File: src/rtl/mips_boot_loader.sv
// Framed stream loader that writes a program image into the MIPS core init port.
// Optional checksum word support is enabled by defining MIPS_BOOT_LOADER_CHECKSUM_EN.
module mips_boot_loader #(
    parameter int unsigned ADDR_W    = 8,
    parameter int unsigned MAX_WORDS = 256
) (
    input  logic              clk,
    input  logic              reset,
    input  logic              start,
    input  logic              s_valid,
    output logic              s_ready,
    input  logic [31:0]       s_data,
    output logic              init,
    output logic [ADDR_W-1:0] init_addr,
    output logic [31:0]       init_data,
    output logic              cpu_reset,
    output logic              busy,
    output logic              done,
    output logic              error,
    output logic [ADDR_W:0]   word_count
);

    typedef enum logic [2:0] {
        IDLE,
        HEADER,
        LOAD,
        DRAIN,
`ifdef MIPS_BOOT_LOADER_CHECKSUM_EN
        CHECK,
`endif
        RUN,
        FAULT
    } state_t;

    localparam logic [ADDR_W:0] WORD_ONE = {{ADDR_W{1'b0}}, 1'b1};

    state_t          state, state_next;
    logic [ADDR_W:0] frame_len;
    logic            accept;
    logic            header_ok;
    logic            last_word;
`ifdef MIPS_BOOT_LOADER_CHECKSUM_EN
    logic [31:0]     sum;
`endif

    always_ff @(posedge clk) begin
        if (reset) state <= IDLE;
        else       state <= state_next;
    end

    always_comb begin
        state_next = state;
        s_ready    = 1'b0;
        cpu_reset  = 1'b1;
        busy       = 1'b0;
        done       = 1'b0;
        error      = 1'b0;
        header_ok  = (s_data[31:16] == 16'hB007) && (s_data[15:0] != 16'd0) &&
                     ({16'd0, s_data[15:0]} <= MAX_WORDS);
        last_word  = (word_count + WORD_ONE) == frame_len;
        case (state)
            IDLE: if (start) state_next = HEADER;
            HEADER: begin
                s_ready = 1'b1;
                busy    = 1'b1;
                if (s_valid) state_next = header_ok ? LOAD : FAULT;
            end
            LOAD: begin
                s_ready = 1'b1;
                busy    = 1'b1;
`ifdef MIPS_BOOT_LOADER_CHECKSUM_EN
                if (s_valid && last_word) state_next = CHECK;
`else
                if (s_valid && last_word) state_next = DRAIN;
`endif
            end
            DRAIN: begin
                busy       = 1'b1;
                state_next = RUN;
            end
`ifdef MIPS_BOOT_LOADER_CHECKSUM_EN
            CHECK: begin
                s_ready = 1'b1;
                busy    = 1'b1;
                if (s_valid) state_next = (s_data == sum) ? RUN : FAULT;
            end
`endif
            RUN: begin
                cpu_reset = 1'b0;
                done      = 1'b1;
                if (start) state_next = HEADER;
            end
            FAULT: begin
                error = 1'b1;
                if (start) state_next = HEADER;
            end
            default: state_next = IDLE;
        endcase
        accept = s_valid & s_ready;
    end

    // init pulses exactly one cycle after each payload accept; addr/data hold otherwise.
    always_ff @(posedge clk) begin
        if (reset) begin
            init       <= 1'b0;
            init_addr  <= '0;
            init_data  <= '0;
            word_count <= '0;
            frame_len  <= '0;
`ifdef MIPS_BOOT_LOADER_CHECKSUM_EN
            sum        <= '0;
`endif
        end else begin
            init <= 1'b0;
            if (state == HEADER && accept) begin
                word_count <= '0;
                frame_len  <= s_data[ADDR_W:0];
`ifdef MIPS_BOOT_LOADER_CHECKSUM_EN
                sum        <= '0;
`endif
            end
            if (state == LOAD && accept) begin
                init       <= 1'b1;
                init_addr  <= word_count[ADDR_W-1:0];
                init_data  <= s_data;
                word_count <= word_count + WORD_ONE;
`ifdef MIPS_BOOT_LOADER_CHECKSUM_EN
                sum        <= sum + s_data;
`endif
            end
        end
    end

endmodule

File: config.mk
export PLATFORM = asap7
export DESIGN_NAME = mips_boot_loader
export DESIGN_NICKNAME = d
export VERILOG_FILES = /design/src/rtl/mips_boot_loader.sv
export SDC_FILE = /design/constraint.sdc
export NUM_CORES = 1
export LEC_CHECK = 0
export BUFFER_PORTS_ARGS = -buffer_cell BUFx2_ASAP7_75t_R
export CORE_UTILIZATION = 53
export CORNER = TC
export DETAILED_ROUTE_END_ITERATION = 10
export MAX_ROUTING_LAYER = M5
export PLACE_DENSITY = 0.91
export SYNTH_ARGS = -nofsm -noshare
export SYNTH_HDL_FRONTEND = slang
export SYNTH_SLANG_ARGS = --single-unit
File: constraint.sdc
# times in ps, capacitances in fF
create_clock -name clk -period 370 [get_ports clk]
set_input_delay 74 -clock clk [delete_from_list [all_inputs] [get_ports clk]]
set_output_delay 74 -clock clk [all_outputs]
set_load 1 [all_outputs]
==> results of run 1 <==
metrics by stage:
stage / setup WS, ps / area [um^2] / hold slack (ps)
after floorplan: 50.5 / 42.9 / 55.8
after global placement: 38.5 / 50.6 / 59.6
after detailed placement: 34.2 / 50.6 / 59.9
after CTS: 45.5 / 52.6 / 25.8
after global routing: 32.7 / 52.6 / 24.0
final: 45.2 / 52.6 / 27.8
cells by family after synthesis:
group,after synthesis
xor gates and xnor gates,15
buffers and inverters,82
DFF,62
and+or+nand+nor,98
AOI/OAI and AO/OA,81
layout by cell type, fill, tap and decap left out, drive strengths merged, types with 9 or more instances in the layout:
master / count
AND3: 10
AO21: 11
BUF: 116
DFFHQN: 62
INV: 62
NAND2: 22
OA21: 9
OA211: 51
OR2: 33
OR4: 11
XNOR2: 14
layer usage:
| metal | global-route usage | share of wire |
|---|---|---|
| M3 | 0.165 | 0.44 |
| M7 | - | 0 |
| M2 | 0.194 | 0.39 |
| M6 | - | 0 |
| M4 | 0.0218 | 0.068 |
| M5 | 0.0591 | 0.093 |
sequential cells by signal, indices dropped and copies added (netlist names):
register	cells
init_addr	8
init_data	32
init	1
state	3
frame_len	9
word_count	9
final cells by class:
class | count | area, um^2 | share of cell area
inverters | 62 | 2.71 | 0.0516
well taps | 66 | 1.92 | 0.0366
clock buffers | 16 | 1.92 | 0.0366
repair buffers | 100 | 7.44 | 0.141
multi-input cells | 194 | 20.5 | 0.390
flip-flops and latches | 62 | 18.1 | 0.344
report_power, final:
part | leakage (nW) | switching [mW] | total, mW | internal (mW)
clock network | 2.42 | 0.0719 | 0.163 | 0.0907
registers | 13.6 | 0.00406 | 0.207 | 0.203
logic | 38.8 | 0.0224 | 0.0497 | 0.0273
final timing paths:
kind	to	slack [ps]
hold / removal	init_addr[0]	28
setup / recovery	s_ready	45
hold reg to reg	init_addr[0]	59
setup reg to reg	state[0]	47
worst max-delay path, cell delays in order, from the launching register on:
cell      delay (ps)
DFFHQNx1          72
INVx1             28
AND3x1            44
OR2x2             27
BUFx2             18
==> metrics, run 1 <==
CTS root buffer BUFx2; Final Skew 6.22 ps; vias after detailed routing 3223; Synth top area share 0.421; Antenna diodes 0; vias in the first global route about 3.1k; minimum clock period after layout about 320 ps; Startpoint Class flip-flop; Synth Warn # 1; start point of the worst hold path reset; Avg WL per Cell 1.73 um; GRT Total Usage 0.116; Die Area roughly 120 um^2; final count of hold timing violations 0; nets 465; XOR/XNOR share of the synthesized area 0.0564; largest net degree at the start of global routing 52; outcome finished, final reports clean; Distinct cells, synth 28; Simple-Gate Fraction of Synth Area 0.206; Worst Tran Pin Value around 130 ps; TritonCTS Buffers 9; post-synthesis sequential area ratio 0.421; Final HPWL DP 648 um; core area approximately 80 um^2; Post-DRT Antenna Nets 0; Final Power 419 uW; H-Tree Level Count 3; Worst EP arrival 251 ps; post-cts resize count 0; unrepaired setup endpoints after global routing no; setup repair bufs after CTS 0; Cells after DPL 484; CP Capture Type output port; first-pass GRT wire length 1400 um; Syn Area/Cell between 0.1 and 0.15 um^2; Hold Path Class primary input to flip-flop; post-synthesis compound-gate area fraction 0.215; setup_tns 0 ps; WL M4 59 um; drc violations 0; final setup vio count 0; IO Port Bufs 90; Max clock buf depth 2; CTS Hold Buffers Added 0; R2R cell count 7; CP Launch Point state[0]; VDD IR-drop max 2.94 mV; WP data required 296 ps; Cells after Synth 338; FF+latch count, synth 62; post-DR vias/cell 6.45; Rel. slew slack 0.584; global route overflow 0; num ports between 90 and 100; Tcrit/Tclk final 0.878; Mapped Nets 374; clock slew at reported path FFs 31 ps; CTS tree built; CTS sink cnt 62; row cnt 33; Die Span Y 11.0 um; fill count 396; DR WL M3 384 um; Post-synth top flop DFFHQNx1; Area contributors post-synth DFFHQNx1 42%, OA211x2 14%, OR2x2 6.7%; Finished Layout Cells 500; DRT iter0 DRCs 58; final core area utilization 0.658; CP max FO 5; DRT Pass-1 Iters 4; FF-to-FF Start word_count[2]; Max Cap Viol 0; area leader, netlist DFFHQNx1; Max Fclk roughly 3100 MHz; largest family of logic cells by synthesized area compound AO/OA/AOI/OAI gates; Cell Area, Synth 42.9 um^2; proportion of layout cells with a drive suffix above 1 0.532; adder-cell share of the synthesized area 0; Total Wirelength 864 um; Worst Hold Depth 2; synth-to-layout area growth 22.5%; kind of critical path flip-flop to output port; cell leakage power 54.8 nW; PwrDens 7970 mW/mm^2; latest clock arrival within the worst-skew pair 62 ps; top cells by count, synth 62 x DFFHQNx1, 62 x INVx1, 51 x OA211x2, 33 x OR2x2, 22 x NAND2x1; Die X between 10 and 15 um; DRT M2 WL 340 um; Slew Limit Fails 0; FFs w/ async S/R, synth 0; Placer Congestion roughly 0.6; Starting Density 0.537
Note: power is estimated with default switching activity, not from simulation.
==> inputs of run 2 (changes only) <==
--- a/config.mk
+++ b/config.mk
@@ -6,11 +6,11 @@
 export NUM_CORES = 1
 export LEC_CHECK = 0
 export BUFFER_PORTS_ARGS = -buffer_cell BUFx2_ASAP7_75t_R
-export CORE_UTILIZATION = 53
+export CORE_UTILIZATION = 48
 export CORNER = TC
 export DETAILED_ROUTE_END_ITERATION = 10
 export MAX_ROUTING_LAYER = M5
-export PLACE_DENSITY = 0.91
+export PLACE_DENSITY = 0.87
 export SYNTH_ARGS = -nofsm -noshare
 export SYNTH_HDL_FRONTEND = slang
 export SYNTH_SLANG_ARGS = --single-unit
==> constraint.sdc (replaced) <==
# times in ps, capacitances in fF
create_clock -name clk -period 270 [get_ports clk]
set_input_delay 54 -clock clk [delete_from_list [all_inputs] [get_ports clk]]
set_output_delay 54 -clock clk [all_outputs]
set_load 1 [all_outputs]
==> run 2 against run 1 <==
Against the previous run: the run now ends with setup timing unresolved; via count grew 7.2%; power up 29%; flip-flop and latch count did not move; non-clock buffer count rose by 29; wire length increased by 9.6%; largest cell class unchanged; highest routed layer unchanged.
==> metrics, run 2 (synthesis results as in run 1) <==
outcome finished with violations; failing checks setup timing; top flop regs init_data: 32 flops, frame_len: 9 flops, word_count: 9 flops; Buf/Inv on CP 1 (-1); Tcrit/Tclk final 1.14; latest clock arrival within the worst-skew pair 63 ps (about the same); global route overflow 0 (unchanged); R2R cell count 7 (unchanged); Max Fclk roughly 3200 MHz; DRT Pass-1 Iters 3 (-1); pre-CTS setup slack -44.3 ps (-78.5 ps); final setup vio count 3 (+3); H-Tree Level Count 3 (unchanged); setup_tns -84.3 ps (-84.3 ps); Hold EP init_addr[0]; minimum clock period after layout 309 ps; CTS sink cnt 62 (unchanged); Placer Congestion 0.611 (-0.33%); CTS Hold Buffers Added 0 (unchanged); VDD IR-drop max 2.50 mV (-15%); Final Skew 5.64 ps (-0.577 ps); CP max-delay cell DFFHQNx1; TritonCTS Buffers 9 (unchanged); Worst path top cell family by delay simple AND/OR/NAND/NOR gates; CTS root buffer BUFx2; Final HPWL DP 710 um (+9.5%); kind of critical path flip-flop to flip-flop; CP Capture Type flip-flop; CP Cell Sequence OR5x1 -> BUFx3 -> XNOR2x2 -> AND5x1 -> AO31x2 -> OA211x2 -> OA21x2; Worst EP arrival 360 ps (+109 ps); Post-DRT Antenna Nets 0 (unchanged); Startpoint Class flip-flop; FF-to-FF setup slack -39 ps (-86 ps); Max clock buf depth 2 (unchanged); Biggest register init_data; commonest non-fill, non-tap cell in the layout BUFx2; Crit path largest cell delay 68 ps (-4 ps); Cells after DPL 505 (+4.3%); vias in the first global route 3313 (+6.3%); proportion of layout cells with a drive suffix above 1 0.577 (+0.0444); Max Cap Viol 0 (unchanged); synth-to-layout area growth 28.5%; Worst Tran Pin Value 95.5 ps (-37.6 ps); vias after detailed routing 3455 (+7.2%); CP max FO 4 (-1); clock slew at reported path FFs 37 ps (+6 ps); max reg flops 32 (unchanged); num ports 91 (unchanged); drc violations 0 (unchanged); GRT Total Usage 0.114 (-0.00204); Total Wirelength 947 um (+9.6%); Hold Path Class primary input to flip-flop; commonest non-fill, non-tap cells in the layout 95 x BUFx2, 62 x DFFHQNx1, 58 x INVx1; IO Port Bufs 90 (unchanged); Final WS setup -38.9 ps (-84.1 ps); Avg WL per Cell 1.78 um (+3.2%); Die Span Y 11.5 um (+4.2%); Starting Density 0.497 (-0.0398); DRT iter0 DRCs 68 (+17%); Worst Hold Depth 2 (unchanged); post-DR vias/cell 6.51 (+0.94%); CTS tree built; core area 86.3 um^2 (+8.0%); Antenna diodes 0 (unchanged); start point of the worst hold path reset; Rel. slew slack 0.702 (+0.118); first-pass GRT wire length 1500 um (+7.3%); Die X 11.5 um (+4.2%); Slew Limit Fails 0 (unchanged); largest net degree at the start of global routing 52 (unchanged); row cnt 34 (+3.0%); Final Power 539 uW (+29%); WP data required 321 ps (+25 ps); nets 494 (+6.2%); Worst R2R End state[0]; cell leakage power 59.9 nW (+9.2%); Die Area 131 um^2 (+8.5%); final count of hold timing violations 0 (unchanged); unrepaired setup endpoints after global routing yes; PwrDens 9770 mW/mm^2 (+23%); Finished Layout Cells 531 (+6.2%); FF-to-FF Start word_count[0]
[run 2: through the flow]
step	hold WS, ps	util	instance area, um^2
global placement	59.1	0.609	52.5
global route	1.31	0.639	55.1
CTS	3.07	0.633	54.6
floorplan	49.7	-	42.9
detailed placement	60.5	0.609	52.5
finish	3.41	0.639	55.1
[run 2: layer usage]
metal	global-route usage	part of all wire	up-vias	wire length (um)
M2	0.187	0.36	1773	345
M5	0.0513	0.076	0	72
M7	-	0	-	0
M4	0.0180	0.080	79	76
M6	-	0	0	0
M1	-	-	1366	-
M3	0.173	0.48	237	452
[run 2: area by class of cell]
cell class | instances | area [um^2]
Fill cell | 443 | 31.1
Multi-Input combinational cell | 194 | 20.7
Sequential cell | 62 | 18.1
Timing Repair Buffer | 129 | 10.2
Inverter | 62 | 2.78
Tap cell | 68 | 1.98
Clock buffer | 10 | 0.860
Clock inverter | 6 | 0.539
[run 2: how the worst max path moves through the flow]
stage | startpoint | to | depth (start not counted)
4_1_cts | word_count[3] | state[0] | 7
3_3_place_gp | s_data[6] | state[0] | 8
6_report | word_count[0] | state[0] | 7
3_5_place_dp | s_data[6] | state[0] | 8
5_1_grt | word_count[2] | state[0] | 7
2_1_floorplan | word_count[1] | state[0] | 9
[run 2: repair_timing]
item | CTS | global route
gates resized for setup | 10 | 4
setup buffers | 6 | 7
setup endpoints to repair | 5 | 10
pin swaps | 7 | 7
[run 2: power by group]
part | leakage [nW] | switching (mW) | internal [mW]
registers | 13.6 | 0.00378 | 0.278
clock network | 1.56 | 0.112 | 0.0607
logic | 44.7 | 0.0364 | 0.0483
[run 2: worst register-to-register path, delay by kind of cell, from the launching register on]
kind,cells,stage delay (ps)
compound gates,3,75
xor+xnor,1,28
buf+inv,1,29
flops,1,68
simple gates,2,96
==> inputs of run 3 (changes only) <==
--- a/config.mk
+++ b/config.mk
@@ -6,11 +6,11 @@
 export NUM_CORES = 1
 export LEC_CHECK = 0
 export BUFFER_PORTS_ARGS = -buffer_cell BUFx2_ASAP7_75t_R
-export CORE_UTILIZATION = 48
+export CORE_UTILIZATION = 56
 export CORNER = TC
 export DETAILED_ROUTE_END_ITERATION = 10
 export MAX_ROUTING_LAYER = M5
-export PLACE_DENSITY = 0.87
+export PLACE_DENSITY = 0.95
 export SYNTH_ARGS = -nofsm -noshare
 export SYNTH_HDL_FRONTEND = slang
 export SYNTH_SLANG_ARGS = --single-unit
==> constraint.sdc (replaced) <==
# times in ps, capacitances in fF
create_clock -name clk -period 360 [get_ports clk]
set_input_delay 72 -clock clk [delete_from_list [all_inputs] [get_ports clk]]
set_output_delay 72 -clock clk [all_outputs]
set_load 1 [all_outputs]
==> run 3 against run 2 <==
Against the previous run: the run now ends clean; count of clock-buffer cells in the layout increased by 5; largest cell class unchanged; global-route usage rose by 1.2 points; worst hold slack better by 24 ps; wire length decreased by 5.9%; final area shrank 5.9%.
==> metrics, run 3 (synthesis results as in run 1) <==
Post-DRT Antenna Nets 0 (unchanged); fill count 396 (-11%); H-Tree Level Count 3 (unchanged); nets 464 (-6.1%); Final Skew 5.16 ps (-0.477 ps); Avg WL per Cell 1.80 um (+0.73%); top flop regs init_data: 32 flops, frame_len: 9 flops, word_count: 9 flops; Placer Congestion 0.613 (+0.43%); Crit path largest cell delay 76 ps (+8 ps); max reg flops 32 (unchanged); setup repair bufs after CTS 0 (-6); Final HPWL DP 676 um (-4.7%); Switch Pwr 96.1 uW (-37%); GRT Total Usage 0.126 (+0.0120); PwrDens 7470 mW/mm^2 (-24%); first-pass GRT wire length 1410 um (-6.2%); Buf/Inv on CP 0 (-1); Max Fclk 2980 MHz (-8.0%); TritonCTS Buffers 9 (unchanged); Startpoint Class flip-flop; CP Launch Point word_count[0]; DRT iter0 DRCs 58 (-15%); Rel. slew slack 0.707 (+0.00508); drc violations 0 (unchanged); CTS Hold Buffers Added 0 (unchanged); R2R cell count 7 (unchanged); CP Capture Point state[0]; clock power share 0.317 (-0.003); Max Cap Viol 0 (unchanged); commonest non-fill, non-tap cells in the layout 102 x BUFx2, 62 x INVx1, 62 x DFFHQNx1; clock slew at reported path FFs 28 ps (-9 ps); CTS sink cnt 62 (unchanged); vias after detailed routing 3283 (-5.0%); setup_tns 0 ps (+84.3 ps); internal power 291 uW (-25%); kind of critical path flip-flop to flip-flop; latest clock arrival within the worst-skew pair 61 ps (-2 ps); Hold Path Class primary input to flip-flop; post-DR vias/cell 6.62 (+1.7%); commonest non-fill, non-tap cell in the layout BUFx2; WP data required 418 ps (+97 ps); Final WS setup 24.2 ps (+63.1 ps); global route overflow 0 (unchanged); CP Cell Sequence OR5x1 -> OR4x1 -> XNOR2x1 -> AND2x2 -> AO31x2 -> OA211x2 -> OA21x2; pre-CTS setup slack 27.8 ps (+72.1 ps); Worst EP arrival 394 ps (+34 ps); Worst path top cell family by delay simple AND/OR/NAND/NOR gates; DRT Pass-1 Iters 4 (+1); Total Wirelength 891 um (-5.9%); cell leakage power 53.8 nW (-10%); num ports 91 (unchanged); Biggest register init_data; Tcrit/Tclk final 0.933 (-0.211); outcome finished, final reports clean; Reg power frac 0.549 (+0.027); minimum clock period after layout 336 ps (+26.9 ps); synth-to-layout area growth 20.9%; Comb power frac 0.134 (-0.023); final count of hold timing violations 0 (unchanged); CTS tree built; final setup vio count 0 (-3); row cnt 32 (-5.9%); core area 75.1 um^2 (-13%); Die Area 116 um^2 (-12%); unrepaired setup endpoints after global routing no; CP max-delay cell DFFHQNx1; post-cts resize count 0 (-10); CP max FO 8 (+4); final core area utilization 0.690 (+0.0513); Worst Tran Pin Value 93.9 ps (-1.63 ps); CTS root buffer BUFx2; Worst R2R End state[0]; Max clock buf depth 2 (unchanged); Die X 10.8 um (-6.1%); VDD IR-drop max 1.99 mV (-20%); FF-to-FF Start word_count[0]; Slew Limit Fails 0 (unchanged); proportion of layout cells with a drive suffix above 1 0.530 (-0.0466); Sw Ratio 0.248 (-0.0342); IO Port Bufs 90 (unchanged); CP Capture Type flip-flop; Die Span Y 10.8 um (-6.1%); Antenna diodes 0 (unchanged); Worst path depth 7 (unchanged); largest net degree at the start of global routing 52 (unchanged); FF-to-FF setup slack 24 ps (+63 ps); vias in the first global route 3152 (-4.9%); Starting Density 0.571 (+0.0737)
run 3: changes by cell type in the layout (fill, tap and decap cells not counted), moves of 2 or more:
cell / previous run / this run
AND3x1: 8 / 10
INVx5: 2 / 0
INVx2: 3 / 0
INVx1: 58 / 62
BUFx6f: 3 / 1
INVx3: 4 / 0
BUFx4f: 0 / 2
BUFx3: 40 / 8
BUFx2: 95 / 102
run 3: routing by layer:
layer  global-route usage  wire length (um)  vias up  share of wire
M7                      -                 0        -              0
M6                      -                 0        0              0
M5                 0.0555                75        0          0.084
M4                 0.0273                77       72          0.086
M3                  0.183               407      206           0.46
M2                  0.211               331     1699           0.37
M1                      -                 -     1306              -
run 3: area by class of cell:
class	count	area, um^2	area share
timing repair buffer	99	7.41	0.143
clock buffer	15	1.31	0.0253
multi-input combinational	194	20.5	0.395
sequential	62	18.1	0.349
tap	64	1.87	0.0360
inverter	62	2.71	0.0523
run 3: worst min-delay path by stage:
stage | slack [ps] | start | endpoint | depth (start not counted)
final | 27 | reset | init_addr[0] | 2
after CTS | 26 | reset | init_addr[0] | 2
after global placement | 60 | init_addr[0] | init_addr[0] | 1
after detailed placement | 60 | init_addr[0] | init_addr[0] | 1
after global routing | 23 | reset | state[1] | 2
after floorplan | 56 | init_addr[0] | init_addr[0] | 1
run 3: power by group through the flow:
| stage | registers [mW] | clock network [mW] | logic [mW] |
|---|---|---|---|
| 2_1_floorplan | 0.221 | 0 | 0.0366 |
| 3_3_place_gp | 0.222 | 0 | 0.0502 |
| 3_5_place_dp | 0.222 | 0 | 0.0512 |
| 4_1_cts | 0.213 | 0.123 | 0.0514 |
| 5_1_grt | 0.213 | 0.129 | 0.0537 |
| 6_report | 0.213 | 0.123 | 0.0517 |
run 3: per-stage QoR:
| stage | instances | hold slack (ps) | total power, mW | area (um^2) |
|---|---|---|---|---|
| floorplan | 338 | 55.8 | 0.258 | 42.9 |
| global placement | 481 | 60.0 | 0.272 | 50.5 |
| detailed placement | 481 | 59.9 | 0.273 | 50.5 |
| CTS | 496 | 26.1 | 0.387 | 51.9 |
| global route | 496 | 23.5 | 0.396 | 51.9 |
| finish | 496 | 27.4 | 0.387 | 51.9 |
